==> src/rtl/debug_display_pkg.sv <==
// Shared constants and helpers for the debug seven-segment display path.
// Segment patterns are active-low {g,f,e,d,c,b,a}.
package debug_display_pkg;

  localparam logic [6:0] SEG_BLANK = 7'h7F;

  // Index width that stays at least one bit wide for single-entry ranges.
  function automatic int sel_width(input int n);
    return (n > 1) ? $clog2(n) : 1;
  endfunction

  function automatic logic [6:0] hex_to_seg(input logic [3:0] nib);
    logic [6:0] seg;
    seg = SEG_BLANK;
    case (nib)
      4'h0: seg = 7'h40;
      4'h1: seg = 7'h79;
      4'h2: seg = 7'h24;
      4'h3: seg = 7'h30;
      4'h4: seg = 7'h19;
      4'h5: seg = 7'h12;
      4'h6: seg = 7'h02;
      4'h7: seg = 7'h78;
      4'h8: seg = 7'h00;
      4'h9: seg = 7'h10;
      4'hA: seg = 7'h08;
      4'hB: seg = 7'h03;
      4'hC: seg = 7'h46;
      4'hD: seg = 7'h21;
      4'hE: seg = 7'h06;
      4'hF: seg = 7'h0E;
    endcase
    return seg;
  endfunction

endpackage

==> src/rtl/button_debouncer.sv <==
// Two-flop synchroniser plus stable-count debouncer producing a one-cycle rise pulse.
// A second input (aux) shares the synchroniser only and is returned synchronised.
module button_debouncer
  import debug_display_pkg::*;
#(
  parameter int DEBOUNCE_CYC = 16
) (
  input  logic clk,
  input  logic reset,
  input  logic btn,
  input  logic aux,
  output logic aux_sync,
  output logic rise
);

  localparam int CNT_W = sel_width(DEBOUNCE_CYC);
  localparam logic [CNT_W-1:0] CNT_LAST = CNT_W'(DEBOUNCE_CYC - 1);

  logic [1:0]       btn_ff;
  logic [1:0]       aux_ff;
  logic [CNT_W-1:0] cnt;
  logic             level;

  // NOTE: non-blocking assignments make every flop sample pre-edge values,
  // which is what keeps the two synchroniser stages from collapsing into one.
  always_ff @(posedge clk or posedge reset) begin
    if (reset) begin
      btn_ff <= '0;
      aux_ff <= '0;
      cnt    <= '0;
      level  <= 1'b0;
      rise   <= 1'b0;
    end else begin
      btn_ff <= {btn_ff[0], btn};
      aux_ff <= {aux_ff[0], aux};
      rise   <= 1'b0;
      if (btn_ff[1] == level) begin
        cnt <= '0;
      end else if (cnt == CNT_LAST) begin
        level <= btn_ff[1];
        cnt   <= '0;
        rise  <= btn_ff[1];
      end else begin
        cnt <= cnt + 1'b1;
      end
    end
  end

  assign aux_sync = aux_ff[1];

endmodule

==> src/rtl/debug_display_ctrl.sv <==
// Channel-selectable, freezable hex debug display with multiplexed seven-segment scan.
// Optional build macro: LEADING_ZERO_BLANK_EN blanks leading zero digits (digit 0 always shown).
module debug_display_ctrl
  import debug_display_pkg::*;
#(
  parameter  int NUM_CH       = 4,
  parameter  int DATA_W       = 32,
  parameter  int SCAN_DIV     = 50000,
  parameter  int DEBOUNCE_CYC = 16,
  localparam int NUM_DIGITS   = DATA_W / 4
) (
  input  logic                           clk,
  input  logic                           reset,
  input  logic [NUM_CH*DATA_W-1:0]       ch_data,
  input  logic                           btn_next,
  input  logic                           freeze,
  output logic [6:0]                     seg_out,
  output logic [NUM_DIGITS-1:0]          an_out,
  output logic [sel_width(NUM_CH)-1:0]   ch_sel_out,
  output logic                           frozen
);

  localparam int CH_SEL_W = sel_width(NUM_CH);
  localparam int PRE_W    = sel_width(SCAN_DIV);
  localparam int DIG_W    = sel_width(NUM_DIGITS);
  localparam logic [CH_SEL_W-1:0] CH_LAST  = CH_SEL_W'(NUM_CH - 1);
  localparam logic [PRE_W-1:0]    PRE_LAST = PRE_W'(SCAN_DIV - 1);
  localparam logic [DIG_W-1:0]    DIG_LAST = DIG_W'(NUM_DIGITS - 1);

  logic              step;
  logic              freeze_sync;
  logic [DATA_W-1:0] live_word;
  logic [DATA_W-1:0] hold_reg;
  logic [DATA_W-1:0] disp_word;
  logic [PRE_W-1:0]  presc;
  logic [DIG_W-1:0]  digit;
  logic [3:0]        nibble;
  logic [6:0]        seg_next;
  logic [NUM_DIGITS-1:0] an_next;

  button_debouncer #(.DEBOUNCE_CYC(DEBOUNCE_CYC)) u_btn (
    .clk      (clk),
    .reset    (reset),
    .btn      (btn_next),
    .aux      (freeze),
    .aux_sync (freeze_sync),
    .rise     (step)
  );

  always_ff @(posedge clk or posedge reset) begin
    if (reset) begin
      ch_sel_out <= '0;
    end else if (step) begin
      ch_sel_out <= (ch_sel_out == CH_LAST) ? '0 : ch_sel_out + 1'b1;
    end
  end

  assign live_word = ch_data[ch_sel_out*DATA_W +: DATA_W];

  // frozen doubles as the previous freeze level, so a rising edge is freeze_sync && !frozen.
  // NOTE: hold_reg is a single data register, so it is reset like the rest; no X can reach the segments.
  always_ff @(posedge clk or posedge reset) begin
    if (reset) begin
      frozen   <= 1'b0;
      hold_reg <= '0;
    end else begin
      frozen <= freeze_sync;
      if (freeze_sync && !frozen) hold_reg <= live_word;
    end
  end

  assign disp_word = frozen ? hold_reg : live_word;

  always_ff @(posedge clk or posedge reset) begin
    if (reset) begin
      presc <= '0;
      digit <= '0;
    end else if (presc == PRE_LAST) begin
      presc <= '0;
      digit <= (digit == DIG_LAST) ? '0 : digit + 1'b1;
    end else begin
      presc <= presc + 1'b1;
    end
  end

  // NOTE: every combinational output gets a default first so no latch is inferred.
  always_comb begin
    nibble   = disp_word[4*digit +: 4];
    seg_next = hex_to_seg(nibble);
    an_next  = ~(NUM_DIGITS'(1) << digit);
`ifdef LEADING_ZERO_BLANK_EN
    if (digit != '0 && (disp_word >> (4*digit)) == '0) seg_next = SEG_BLANK;
`else
`endif
  end

  always_ff @(posedge clk or posedge reset) begin
    if (reset) begin
      seg_out <= SEG_BLANK;
      an_out  <= '1;
    end else begin
      seg_out <= seg_next;
      an_out  <= an_next;
    end
  end

endmodule

==> config.mk <==
export PLATFORM = asap7
export DESIGN_NAME = debug_display_ctrl
export DESIGN_NICKNAME = d
export VERILOG_FILES = /design/src/rtl/debug_display_pkg.sv /design/src/rtl/button_debouncer.sv /design/src/rtl/debug_display_ctrl.sv
export SDC_FILE = /design/constraint.sdc
export NUM_CORES = 1
export LEC_CHECK = 0
export ABC_CLOCK_PERIOD_IN_PS = 710
export BUFFER_PORTS_ARGS = -buffer_cell BUFx2_ASAP7_75t_R
export CAP_MARGIN = 20
export CORE_MARGIN = 0.5
export CORE_UTILIZATION = 60
export CORNER = TC
export DETAILED_ROUTE_END_ITERATION = 8
export PLACE_DENSITY_LB_ADDON = 0.08
export SLEW_MARGIN = 20
export SYNTH_ARGS = -nofsm -noshare
export SYNTH_HDL_FRONTEND = slang
export SYNTH_SLANG_ARGS = --single-unit
==> constraint.sdc <==
# times in ps, capacitances in fF
create_clock -name clk -period 710 [get_ports clk]
set_input_delay 71 -clock clk [delete_from_list [all_inputs] [get_ports clk]]
set_output_delay 71 -clock clk [all_outputs]
set_load 2 [all_outputs]
## Yosys cells after proc, flatten, opt, wreduce, memory -nomap -nowiden

Memories as Yosys holds them, arrays and structs flattened. A register that Yosys moved wholly into a read port is not among the register bits.
Index checks and enable logic that the tools add are counted.

| word-level totals | value |
|---|---|
| flip-flop bits (word level) | 72 |
| bits in read-only memories | 112 |
| bits of input ports | 132 |
| memories kept | 1 |
| output and inout bits | 18 |
| word-level logic and storage cells | 37 |

Memories:

| memory | depth | bits a word | rd ports | clocked after memory_dff | wr ports | line | source |
|---|---|---|---|---|---|---|---|
| (name not given) | 16 | 7 | 1 | 1 | 0 | debug_display_pkg.sv:15 | `case (nib)` |

| operators by class | value |
|---|---|
| multiplexer cells | 8 |
| bitwise gates (word level) | 2 |
| reduce and logical (&&, ||, !) cells | 3 |
| equality and inequality tests | 5 |
| add/sub/neg operators | 4 |
| shift operators | 3 |

Operator list:

| kind | count |
|---|---|
| $shiftx A128 B8 Y32 | 1 |
| $mux W32 | 1 |
| $shiftx A32 B6 Y4 | 1 |
| $add A16 B1 Y16 const B | 1 |
| $eq A16 B16 Y1 const B | 1 |
| $mux W16 | 1 |
| $mux W4 | 2 |
| $not A8 Y8 | 1 |
| $shl A1 B3 Y8 const A | 1 |
| $add A4 B1 Y4 const B | 1 |
| $eq A4 B4 Y1 const B | 1 |
| $add A3 B1 Y3 const B | 1 |
| $eq A3 B3 Y1 const B | 1 |
| $mux W3 | 1 |
| $add A2 B1 Y2 const B | 1 |
| $eq A2 B2 Y1 const B | 1 |
| $mux W1 | 2 |
| $mux W2 | 1 |
| $reduce_and A2 Y1 | 1 |
| $eq A1 B1 Y1 | 1 |
| $logic_and A1 B1 Y1 | 1 |
| $logic_not A1 Y1 | 1 |
| $not A1 Y1 | 1 |

## Longest topological paths before layout

Gate-level depths: netlist (run 1).

| depth | value |
|---|---|
| depth after elaboration | 3 |
| gate-level depth with buffers | 11 |
| depth with buffers taken out | 8 |

## Hierarchy

From an unflattened synthesis (run 1), not the netlist that was laid out.

| second synthesis, totals | value |
|---|---|
| cell total of the unflattened synthesis | 611 |
| area, all modules | 80.729 um2 |

By module, submodules not included:

| module | cells each | instances | sequential area each (um2) | area an instance (um2) |
|---|---|---|---|---|
| debug_display_ctrl | 581 | 1 | 26.157 | 75.189 |
| button_debouncer | 30 | 1 | 3.791 | 5.540 |

## Least setup slack after synthesis (run 1)

Ideal clock, no wire load.

| path | value |
|---|---|
| kind | flip-flop to flip-flop |
| start point | reg presc[0] |
| end point | reg presc[15] |
| setup time | 18.6 ps |
| buffers on the path | 0 |
| stages on the path, launching flop included | 9 |
| arrival | 366.7 ps |
| setup slack | 324.8 ps |
| required time | 691.4 ps |
| path through | DFFASRHQNx1 OR4x1 OR4x1 OR3x1 OR4x1 OR2x2 OR3x1 XNOR2x1 AND2x4 |

| between the ends | value |
|---|---|
| cells in the longest elaborated chain, start to end | 2 |
| elaborated cells between the ends (all ways) | 3 |
| those cells by class | add/sub: 1; eq/ne: 1; mux: 1 |

RTL lines:

| what | line | source |
|---|---|---|
| start, declared | debug_display_ctrl.sv:35 | `logic [PRE_W-1:0] presc;` |
| start signal, assigned | debug_display_ctrl.sv:82 | `presc <= presc + 1'b1;` |
| $add A16 B1 Y16 / $eq A16 B16 Y1 (equally long branches) | debug_display_ctrl.sv:82, debug_display_ctrl.sv:78 |  |
| $mux W16 * | debug_display_ctrl.sv:78 | `end else if (presc == PRE_LAST) begin` |

Every way passes the cells marked *; elsewhere a longest branch is shown, timed or not.
A chain may end at the register's enable or synchronous reset.

## Final worst setup path (run 1)

| path | value |
|---|---|
| start point | reg ch_sel_out[0] |
| end point | reg seg_out[3] |

| between the ends | value |
|---|---|
| cells in the longest elaborated chain, start to end | 3 |

RTL lines:

| what | line | source |
|---|---|---|
| start, declared | debug_display_ctrl.sv:19 | `output logic [sel_width(NUM_CH)-1:0] ch_sel_out,` |
| start signal, assigned | debug_display_ctrl.sv:54 | `ch_sel_out <= (ch_sel_out == CH_LAST) ? '0 : ch_sel_out + 1'b1;` |
| $shiftx A128 B8 Y32 | debug_display_ctrl.sv:58 | `assign live_word = ch_data[ch_sel_out*DATA_W +: DATA_W];` |
| $mux W32 | debug_display_ctrl.sv:72 | `assign disp_word = frozen ? hold_reg : live_word;` |
| $shiftx A32 B6 Y4 | debug_display_ctrl.sv:88 | `nibble = disp_word[4*digit +: 4];` |
| end, declared | debug_display_ctrl.sv:17 | `output logic [6:0] seg_out,` |

No other way between the ends.

==> results_dict.tcl, run 1 <==
set metrics [dict create \
    setup_viol_count_final 0 \
    die_h_um 12.56 \
    cts_setup_buffers 0 \
    fmaxAchievable_mhz 2083 \
    gr-total-overflow 0 \
    power_leakage_uw 0.07111 \
    grt_max_degree 93 \
    n_antenna_cell 0 \
    drcViolationCount 0 \
    worst_ep_arrival_time_ps 540 \
    fp.dieW_um 12.56 \
    final_util_pct 74.11 \
    first_pass_iters 4 \
    synth-main-ff-cell "DFFASRHQNx1" \
    routed_wl_um 1783 \
    synth.area.top_cells "DFFASRHQNx1 (37%), AND2x2 (6.6%), AO21x1 (5.7%), NAND2x1 (5.6%), OA211x2 (5.5%)" \
    final_cell_mix "BUFx2 (149), DFFASRHQNx1 (79), TIEHIx1 (79)" \
    drive_above_1_share_pct 41.87 \
    period_needed_ps 480.0 \
    ys_ff_latch 79 \
    cp_max_fo 92 \
    final_common_cell "BUFx2" \
    timing.hold.ws_ps 4.412 \
    ctsRootBufferMaster "BUFx4" \
    via_count 6617 \
    grt_setup_unrepaired "no" \
    slew-limit-headroom_pct 16.07 \
    io_pins 150 \
    place_congestion 0.5915 \
    drv_cap 0 \
    cts_htree_levels 3 \
    rows 42 \
    register_area_um2 29.95 \
    clk_pin_slew_ps 26 \
    worst_pin_slew_ps 268.6 \
    dpl.hpwl_um 1361 \
    cts.sinks 79 \
    ys_seq_area_share_pct 37.37 \
    portBuffers 149 \
    async_flop_share_pct 100.0 \
    synth_largest_area_cell "DFFASRHQNx1" \
    end_kind "register" \
    final_hold_viol_count 0 \
    hold_buffers 0 \
    numCtsBuffers 9 \
    synth_area_um2 80.13 \
    yosys.area.top_type_share_pct 37.37 \
    grt_pass1_vias 6420 \
    grtUsageTotal_pct 14.05 \
    fin_tns_setup_ps 0 \
    clockBufferDepth 2 \
    finalClockSkew_ps 4.486 \
    nets 963 \
    core_um2 130.4 \
    synthCells 622 \
    largest_reg_flops 32 \
    fillCellCount 739 \
    cts_resized 0 \
    syn2layout_area_growth_pct 20.63 \
    die_area_um2 157.7 \
    clk_latency_ps 64 \
    start_kind "register" \
    worstPathRequired_ps 770 \
    wl_per_cell_um 1.938 \
    crit_type "reg2reg" \
    outcome "finished clean" \
    finalCritPeriodShare_pct 67.60 \
    ir_drop_mv 1.200 \
    multi_input_area_um2 43.94 \
    drt_iter0_drc 132 \
    drtAntennaViolNets 0 \
    synthDistinctLibCells 37 \
    start_util_pct 61.44 \
    yosysWarningCount 1 \
    drv_slew 0 \
    cts_tree "built" \
    viasPerCell 7.192 \
    synth_area_per_cell_um2 0.1288 \
    hold_path_class "in2reg" \
    power_density_mw_per_mm2 2809 \
    grt_pass1_wl_um 2917 \
    total_power_uw 271.5 \
]
path summary, 6_finish.rpt:
check	from	endpoint	slack (ps)	cells past startpoint
worst min register to register	u_btn.aux_ff[0]	u_btn.aux_ff[1]	46	1
worst max-delay path	ch_sel_out[0]	seg_out[3]	230	8
max in group asynchronous	reset	hold_reg[30]	522	3
worst min-delay path	btn_next	u_btn.btn_ff[0]	4	1
worst max register to register	ch_sel_out[0]	seg_out[3]	230	8
min in group asynchronous	reset	u_btn.btn_ff[1]	46	2
where the power goes:
part	switching [uW]	internal, uW
sequential	6.41	108
clock	46.8	39.5
combinational	33.2	37.7
total	86.4	185
cells by family (layout without fill, tap and decap cells):
| group | after synthesis | in the layout | synth area share (%) |
|---|---|---|---|
| AO/OA/AOI/OAI | 174 | 174 | 24.27 |
| XOR/XNOR | 19 | 19 | 3.821 |
| adder cells (fa/ha/maj) | 1 | 1 | 0.1638 |
| buffers and inverters | 112 | 248 | 7.733 |
| flip-flops | 79 | 79 | 37.37 |
| other | 1 | 79 | 0.05459 |
| AND/OR/NAND/NOR | 236 | 236 | 26.58 |
cells in the mapped netlist, types with 2 or more instances:
cell type	number
XNOR2x2	8
AOI22x1	3
AO32x1	13
AOI21x1	9
AO21x1	52
AOI211x1	3
OR3x1	41
AND3x1	13
OA211x2	38
OR2x2	27
OAI21x1	21
OA21x2	19
AO221x1	5
OR4x1	14
AND5x1	4
BUFx2	26
XOR2x2	10
AND2x4	2
NOR2x1	18
NAND2x1	51
AO211x2	2
AO222x2	2
NOR3x1	2
DFFASRHQNx1	79
AND2x2	60
INVx1	73
OA22x2	3
AO33x2	2
BUFx3	12
AND4x1	3
final cells by class:
class | instances | area share, %
Sequential cell | 79 | 30.98
Clock inverter | 4 | 0.3469
Multi-Input combinational cell | 430 | 45.46
Inverter | 74 | 3.379
Tap cell | 84 | 2.534
Timing Repair Buffer | 158 | 12.23
Tie cell | 79 | 3.575
Clock buffer | 12 | 1.493
worst max-delay path, stage by stage (launching register included):
cell and delay, ps:
DFFASRHQNx1 68, BUFx6f 33, OA211x2 69, OR3x1 32
AO21x1 25, AO32x1 63, OA211x2 59, AO21x1 23
AO32x1 31
per-layer routing:
layer / vias up / GRT usage, % / wire, um
M7: - / 0 / 0
M2: 3494 / 31.71 / 604
M4: 109 / 3.031 / 204
M6: 0 / 0 / 0
M1: 2472 / - / -
M5: 0 / 4.029 / 64
M3: 542 / 29.80 / 909
stage by stage:
stage | std cells | instance area [um^2] | setup WS, ps
after floorplan | 700 | 83.54 | 312.9
after global placement | 902 | 94.60 | 245.7
after detailed placement | 902 | 94.60 | 238.7
after CTS | 918 | 96.37 | 234.4
after global routing | 920 | 96.67 | 220.8
final | 920 | 96.67 | 230.0
No activity file was read; power rests on OpenSTA's default activity.
==> run 2, diff against run 1 <==
Settings changed: ABC_CLOCK_PERIOD_IN_PS 710 to 500, CORE_UTILIZATION 60 to 55.
Clock period 710 ps to 500 ps, I/O delays scaled along.
==> run 2 against run 1 <==
  * Clock skew shrank 0.34 ps
  * Sequential share of layout area down 0.46 points
  * Register-to-register slack lost 220 ps
  * Non-clock buffer count is 11 higher
==> results_dict.tcl, run 2 (synthesis gave the netlist of run 1 again) <==
set metrics [dict create \
    outcome "finished clean" \
    power_leakage_uw 0.07312 \
    period_needed_ps 494.1 \
    cp_max_fo 92 \
    numCtsBuffers 9 \
    ctsRootBufferMaster "BUFx4" \
    placed_cells 912 \
    io_pins 150 \
    grt_pass1_wl_um 2911 \
    start_util_pct 56.27 \
    final_common_cell "BUFx2" \
    clockBufferDepth 2 \
    nets 974 \
    first_pass_iters 4 \
    finalClockSkew_ps 4.148 \
    timing.rr.start "ch_sel_out[0]" \
    portBuffers 149 \
    design_area_um2 98.14 \
    setup_viol_count_final 0 \
    final_hold_viol_count 0 \
    fp.dieW_um 13.07 \
    worstPathRequired_ps 551 \
    r2r-end "seg_out[3]" \
    cp_slowest_stage_delay_ps 69 \
    clk_latency_ps 66 \
    drcViolationCount 0 \
    largest_reg_flops 32 \
    rows 44 \
    grt_pass1_vias 6292 \
    ir_drop_mv 1.262 \
    grtUsageTotal_pct 13.56 \
    start_kind "register" \
    die_h_um 13.07 \
    power_density_mw_per_mm2 4007 \
    viasPerCell 7.150 \
    syn2layout_area_growth_pct 22.47 \
    cts_resized 0 \
    fmaxAchievable_mhz 2024 \
    core_um2 142.4 \
    r2r_slack_ps 6 \
    crit_chain "BUFx6f -> AND2x2 -> AOI21x1 -> OA211x2 -> AND5x1 -> AO32x1 -> INVx1 -> XNOR2x2 -> AO32x1" \
    layout_setup_ws_ps 5.909 \
    dpl.hpwl_um 1360 \
    drt_iter0_drc 124 \
    final_cell_mix "BUFx2 (155), DFFASRHQNx1 (79), TIEHIx1 (79)" \
    gr-total-overflow 0 \
    worst_pin_slew_ps 263.6 \
    cp_common_cell "AO32x1" \
    hold_path_class "in2async" \
    cts_tree "built" \
    routed_wl_um 1810 \
    fin_tns_setup_ps 0 \
    drv_slew 0 \
    die_area_um2 170.8 \
    place_area_um2 95.35 \
    drive_above_1_share_pct 42.62 \
    rr_worst_depth 9 \
    cts_setup_buffers 0 \
    place_ws_ps 69.71 \
    grt_max_degree 93 \
    crit_slowest_cell "DFFASRHQNx1" \
    cts.sinks 79 \
    crit_type "reg2reg" \
    cts_htree_levels 3 \
    slew-limit-headroom_pct 17.64 \
    drtAntennaViolNets 0 \
    via_count 6685 \
    grt_setup_unrepaired "no" \
    n_antenna_cell 0 \
    wl_per_cell_um 1.936 \
    clk_pin_slew_ps 25 \
    place_congestion 0.5678 \
    worst_ep_arrival_time_ps 545 \
    end_kind "register" \
    drv_cap 0 \
    fin_cells 935 \
    finalCritPeriodShare_pct 98.82 \
]
==> run 2: routing by layer <==
metal	GRT usage (%)	up-vias	wire, um
M1	-	2494	-
M2	32.42	3582	661
M3	27.00	515	889
M4	3.623	94	206
M5	3.330	0	52
M6	0	0	0
M7	0	-	0
==> run 2: cell type report <==
class                      count  area [um^2]
clock inverter                 3       0.2916
tie                           79        3.455
multi-input combinational    430        43.94
timing repair buffer         169        13.12
tap                           88        2.566
clock buffer                  13        1.545
fill                         762        44.28
sequential                    79        29.95
inverter                      74        3.266
==> run 2: worst max path at each step <==
stage / startpoint / to / cells past startpoint
floorplan: presc[0] / presc[15] / 8
global placement: ch_sel_out[1] / seg_out[3] / 9
detailed placement: ch_sel_out[0] / seg_out[3] / 9
CTS: ch_sel_out[1] / seg_out[3] / 9
global route: ch_sel_out[0] / seg_out[3] / 9
finish: ch_sel_out[0] / seg_out[3] / 9
==> run 2: per-stage QoR <==
step           total power, uW  hold slack, ps  utilization, %
6_report                 393.2           8.516           68.91
5_1_grt                  405.7           5.455           68.91
4_1_cts                  390.8           13.93           68.45
3_5_place_dp             266.7           47.82           66.95
3_3_place_gp             265.7           47.40           66.95
2_1_floorplan            237.7           39.62               -
==> run 2: report_power, final <==
group	total, uW	leakage, uW	switching, uW	internal [uW]
Sequential	162	0.0133	9.25	153
Clock	128	0.00229	68.3	59.4
Combinational	103	0.0575	47.7	55.4
==> run 2: what timing repair did <==
action	CTS	global route
endpoints found under the hold margin	2	8
endpoints found under the setup margin	0	0
hold buffers	4	1
==> run 2: worst max-delay path, delay by kind of cell (launching register included) <==
| family | cells | cell delay [ps] |
|---|---|---|
| AOI/OAI and AO/OA | 4 | 136 |
| and+or+nand+nor | 2 | 105 |
| DFF | 1 | 69 |
| buffers and inverters | 2 | 60 |
| xor gates and xnor gates | 1 | 34 |
==> run 3, diff against run 2 <==
--- a/config.mk
+++ b/config.mk
@@ -14,4 +14,5 @@
 export DETAILED_ROUTE_END_ITERATION = 8
 export PLACE_DENSITY_LB_ADDON = 0.08
+export RECOVER_POWER = 50
 export SLEW_MARGIN = 20
 export SYNTH_ARGS = -nofsm -noshare
==> constraint.sdc (replaced) <==
# times in ps, capacitances in fF
create_clock -name clk -period 500 [get_ports clk]
set_input_delay 100 -clock clk [delete_from_list [all_inputs] [get_ports clk]]
set_output_delay 100 -clock clk [all_outputs]
set_load 2 [all_outputs]
==> run 3 against run 2 <==
  * Clock-buffer cell count decreased by 3
  * Clock skew rose by 0.49 ps
  * Routed wire length rose by 0.72%
  * Utilization fell by 0.60 points
  * Sequential share of layout area up 0.27 points
  * Power down 4.6%
  * Combinational power is essentially flat
  * Clock power is 12% lower
  * Register-to-register slack improved by 34 ps
  * Worst hold slack gained 23 ps
  * Global-route usage down 0.087 points
  * Highest routed layer unchanged
==> results_dict.tcl, run 3 (synthesis gave the netlist of run 1 again) <==
set metrics [dict create \
    crit_type "reg2reg" \
    via_count 6622 \
    outcome "finished clean" \
    period_needed_ps 460.4 \
    drv_slew 0 \
    fin_cells 931 \
    first_pass_iters 4 \
    largest_reg_flops 32 \
    pwr-share-comb_pct 27.0 \
    ctsRootBufferMaster "BUFx4" \
    numCtsBuffers 9 \
    swShare_pct 34.01 \
    cp_max_fo 82 \
    portBuffers 149 \
    clockBufferDepth 2 \
    worstPathRequired_ps 551 \
    grt_pass1_vias 6331 \
    gr-total-overflow 0 \
    core_um2 142.4 \
    fmaxAchievable_mhz 2172 \
    end_kind "register" \
    place_congestion 0.5682 \
    viasPerCell 7.113 \
    grt_pass1_wl_um 2898 \
    worst_ep_arrival_time_ps 512 \
    place_area_um2 96.02 \
    cp_slowest_stage_delay_ps 72 \
    cp_common_cell "AO32x1" \
    drv_cap 0 \
    fp.dieW_um 13.07 \
    cts_resized 0 \
    design_area_um2 97.28 \
    n_antenna_cell 0 \
    nets 970 \
    startpoint "ch_sel_out[0]" \
    power_density_mw_per_mm2 3857 \
    grt_max_degree 83 \
    slew-limit-headroom_pct 37.32 \
    clockPowerShare_pct 29.7 \
    hold_buffers 0 \
    grt_setup_unrepaired "no" \
    cts.sinks 79 \
    ir_drop_mv 1.206 \
    drtAntennaViolNets 0 \
    io_pins 150 \
    syn2layout_area_growth_pct 21.40 \
    placed_cells 915 \
    rows 44 \
    setup_viol_count_final 0 \
    hold_path_class "in2reg" \
    final_common_cell "BUFx2" \
    cts_setup_buffers 0 \
    power_leakage_uw 0.07158 \
    cts_tree "built" \
    dpl.hpwl_um 1407 \
    start_kind "register" \
    crit_chain "BUFx6f -> NAND2x1 -> OA211x2 -> OR3x1 -> AND5x1 -> AO32x1 -> INVx1 -> XNOR2x2 -> AO32x1" \
    fin_tns_setup_ps 0 \
    drt_iter0_drc 192 \
    min_from "btn_next" \
    power.internal_uw 247.5 \
    grtUsageTotal_pct 13.47 \
    routed_wl_um 1823 \
    fillCellCount 791 \
    worst_pin_slew_ps 200.6 \
    p_sw_uw 127.6 \
    crit_slowest_cell "DFFASRHQNx1" \
    die_area_um2 170.8 \
    finalCritPeriodShare_pct 92.08 \
    wl_per_cell_um 1.958 \
    final_cell_mix "BUFx2 (153), DFFASRHQNx1 (79), TIEHIx1 (79)" \
    die_h_um 13.07 \
    final_hold_viol_count 0 \
    finalClockSkew_ps 4.642 \
    drcViolationCount 0 \
    clk_pin_slew_ps 26 \
    cts_htree_levels 3 \
    start_util_pct 56.27 \
    timing.rr.start "ch_sel_out[0]" \
    clk_latency_ps 66 \
    pwr-share-seq_pct 43.2 \
    drive_above_1_share_pct 42.11 \
]
[run 3: path summary, 6_finish.rpt]
check | end | slack, ps | cells after the start
setup / recovery | seg_out[3] | 40 | 9
hold / removal | u_btn.btn_ff[0] | 32 | 1
setup reg to reg | seg_out[3] | 40 | 9
hold reg to reg | u_btn.btn_ff[1] | 46 | 1
max in group asynchronous | seg_out[1] | 212 | 4
min in group asynchronous | u_btn.aux_ff[1] | 68 | 2
[run 3: per-stage QoR]
stage / total power, uW / utilization (%) / hold slack, ps / setup WS (ps)
finish: 375.2 / 68.30 / 31.68 / 39.60
detailed placement: 268.3 / 67.42 / 47.77 / 70.30
CTS: 376.5 / 68.64 / 29.92 / 65.01
global placement: 265.9 / 67.06 / 47.42 / 76.54
floorplan: 237.7 / - / 46.63 / 73.94
global route: 387.6 / 68.30 / 26.19 / 41.78
[run 3: routing by layer]
metal / track usage (%) / routed length [um]
M2: 31.66 / 658
M3: 27.55 / 915
M4: 2.903 / 196
M5: 3.605 / 53
M6: 0 / 0
M7: 0 / 0
[run 3: final cells by class]
type / count / area (um^2) / share of cell area, %
repair buffers: 165 / 12.39 / 12.74
multi-input cells: 430 / 43.94 / 45.17
inverters: 74 / 3.237 / 3.327
well taps: 88 / 2.566 / 2.638
tie cells: 79 / 3.455 / 3.552
clock inverters: 6 / 0.7436 / 0.7644
flip-flops and latches: 79 / 29.95 / 30.79
clock buffers: 10 / 0.9914 / 1.019
[run 3: power by group through the flow]
stage               registers, uW  clock network [uW]  logic (uW)
floorplan                     165                   0        72.4
global placement              166                   0        99.5
detailed placement            166                   0         102
CTS                           162                 112         102
global route                  163                 118         106
finish                        162                 112         101
[run 3: critical path, delay by kind of cell (launching register included)]
kind	cells	cell delay, ps
xor+xnor	1	34
buf+inv	2	62
flops	1	72
simple gates	3	96
compound gates	3	122
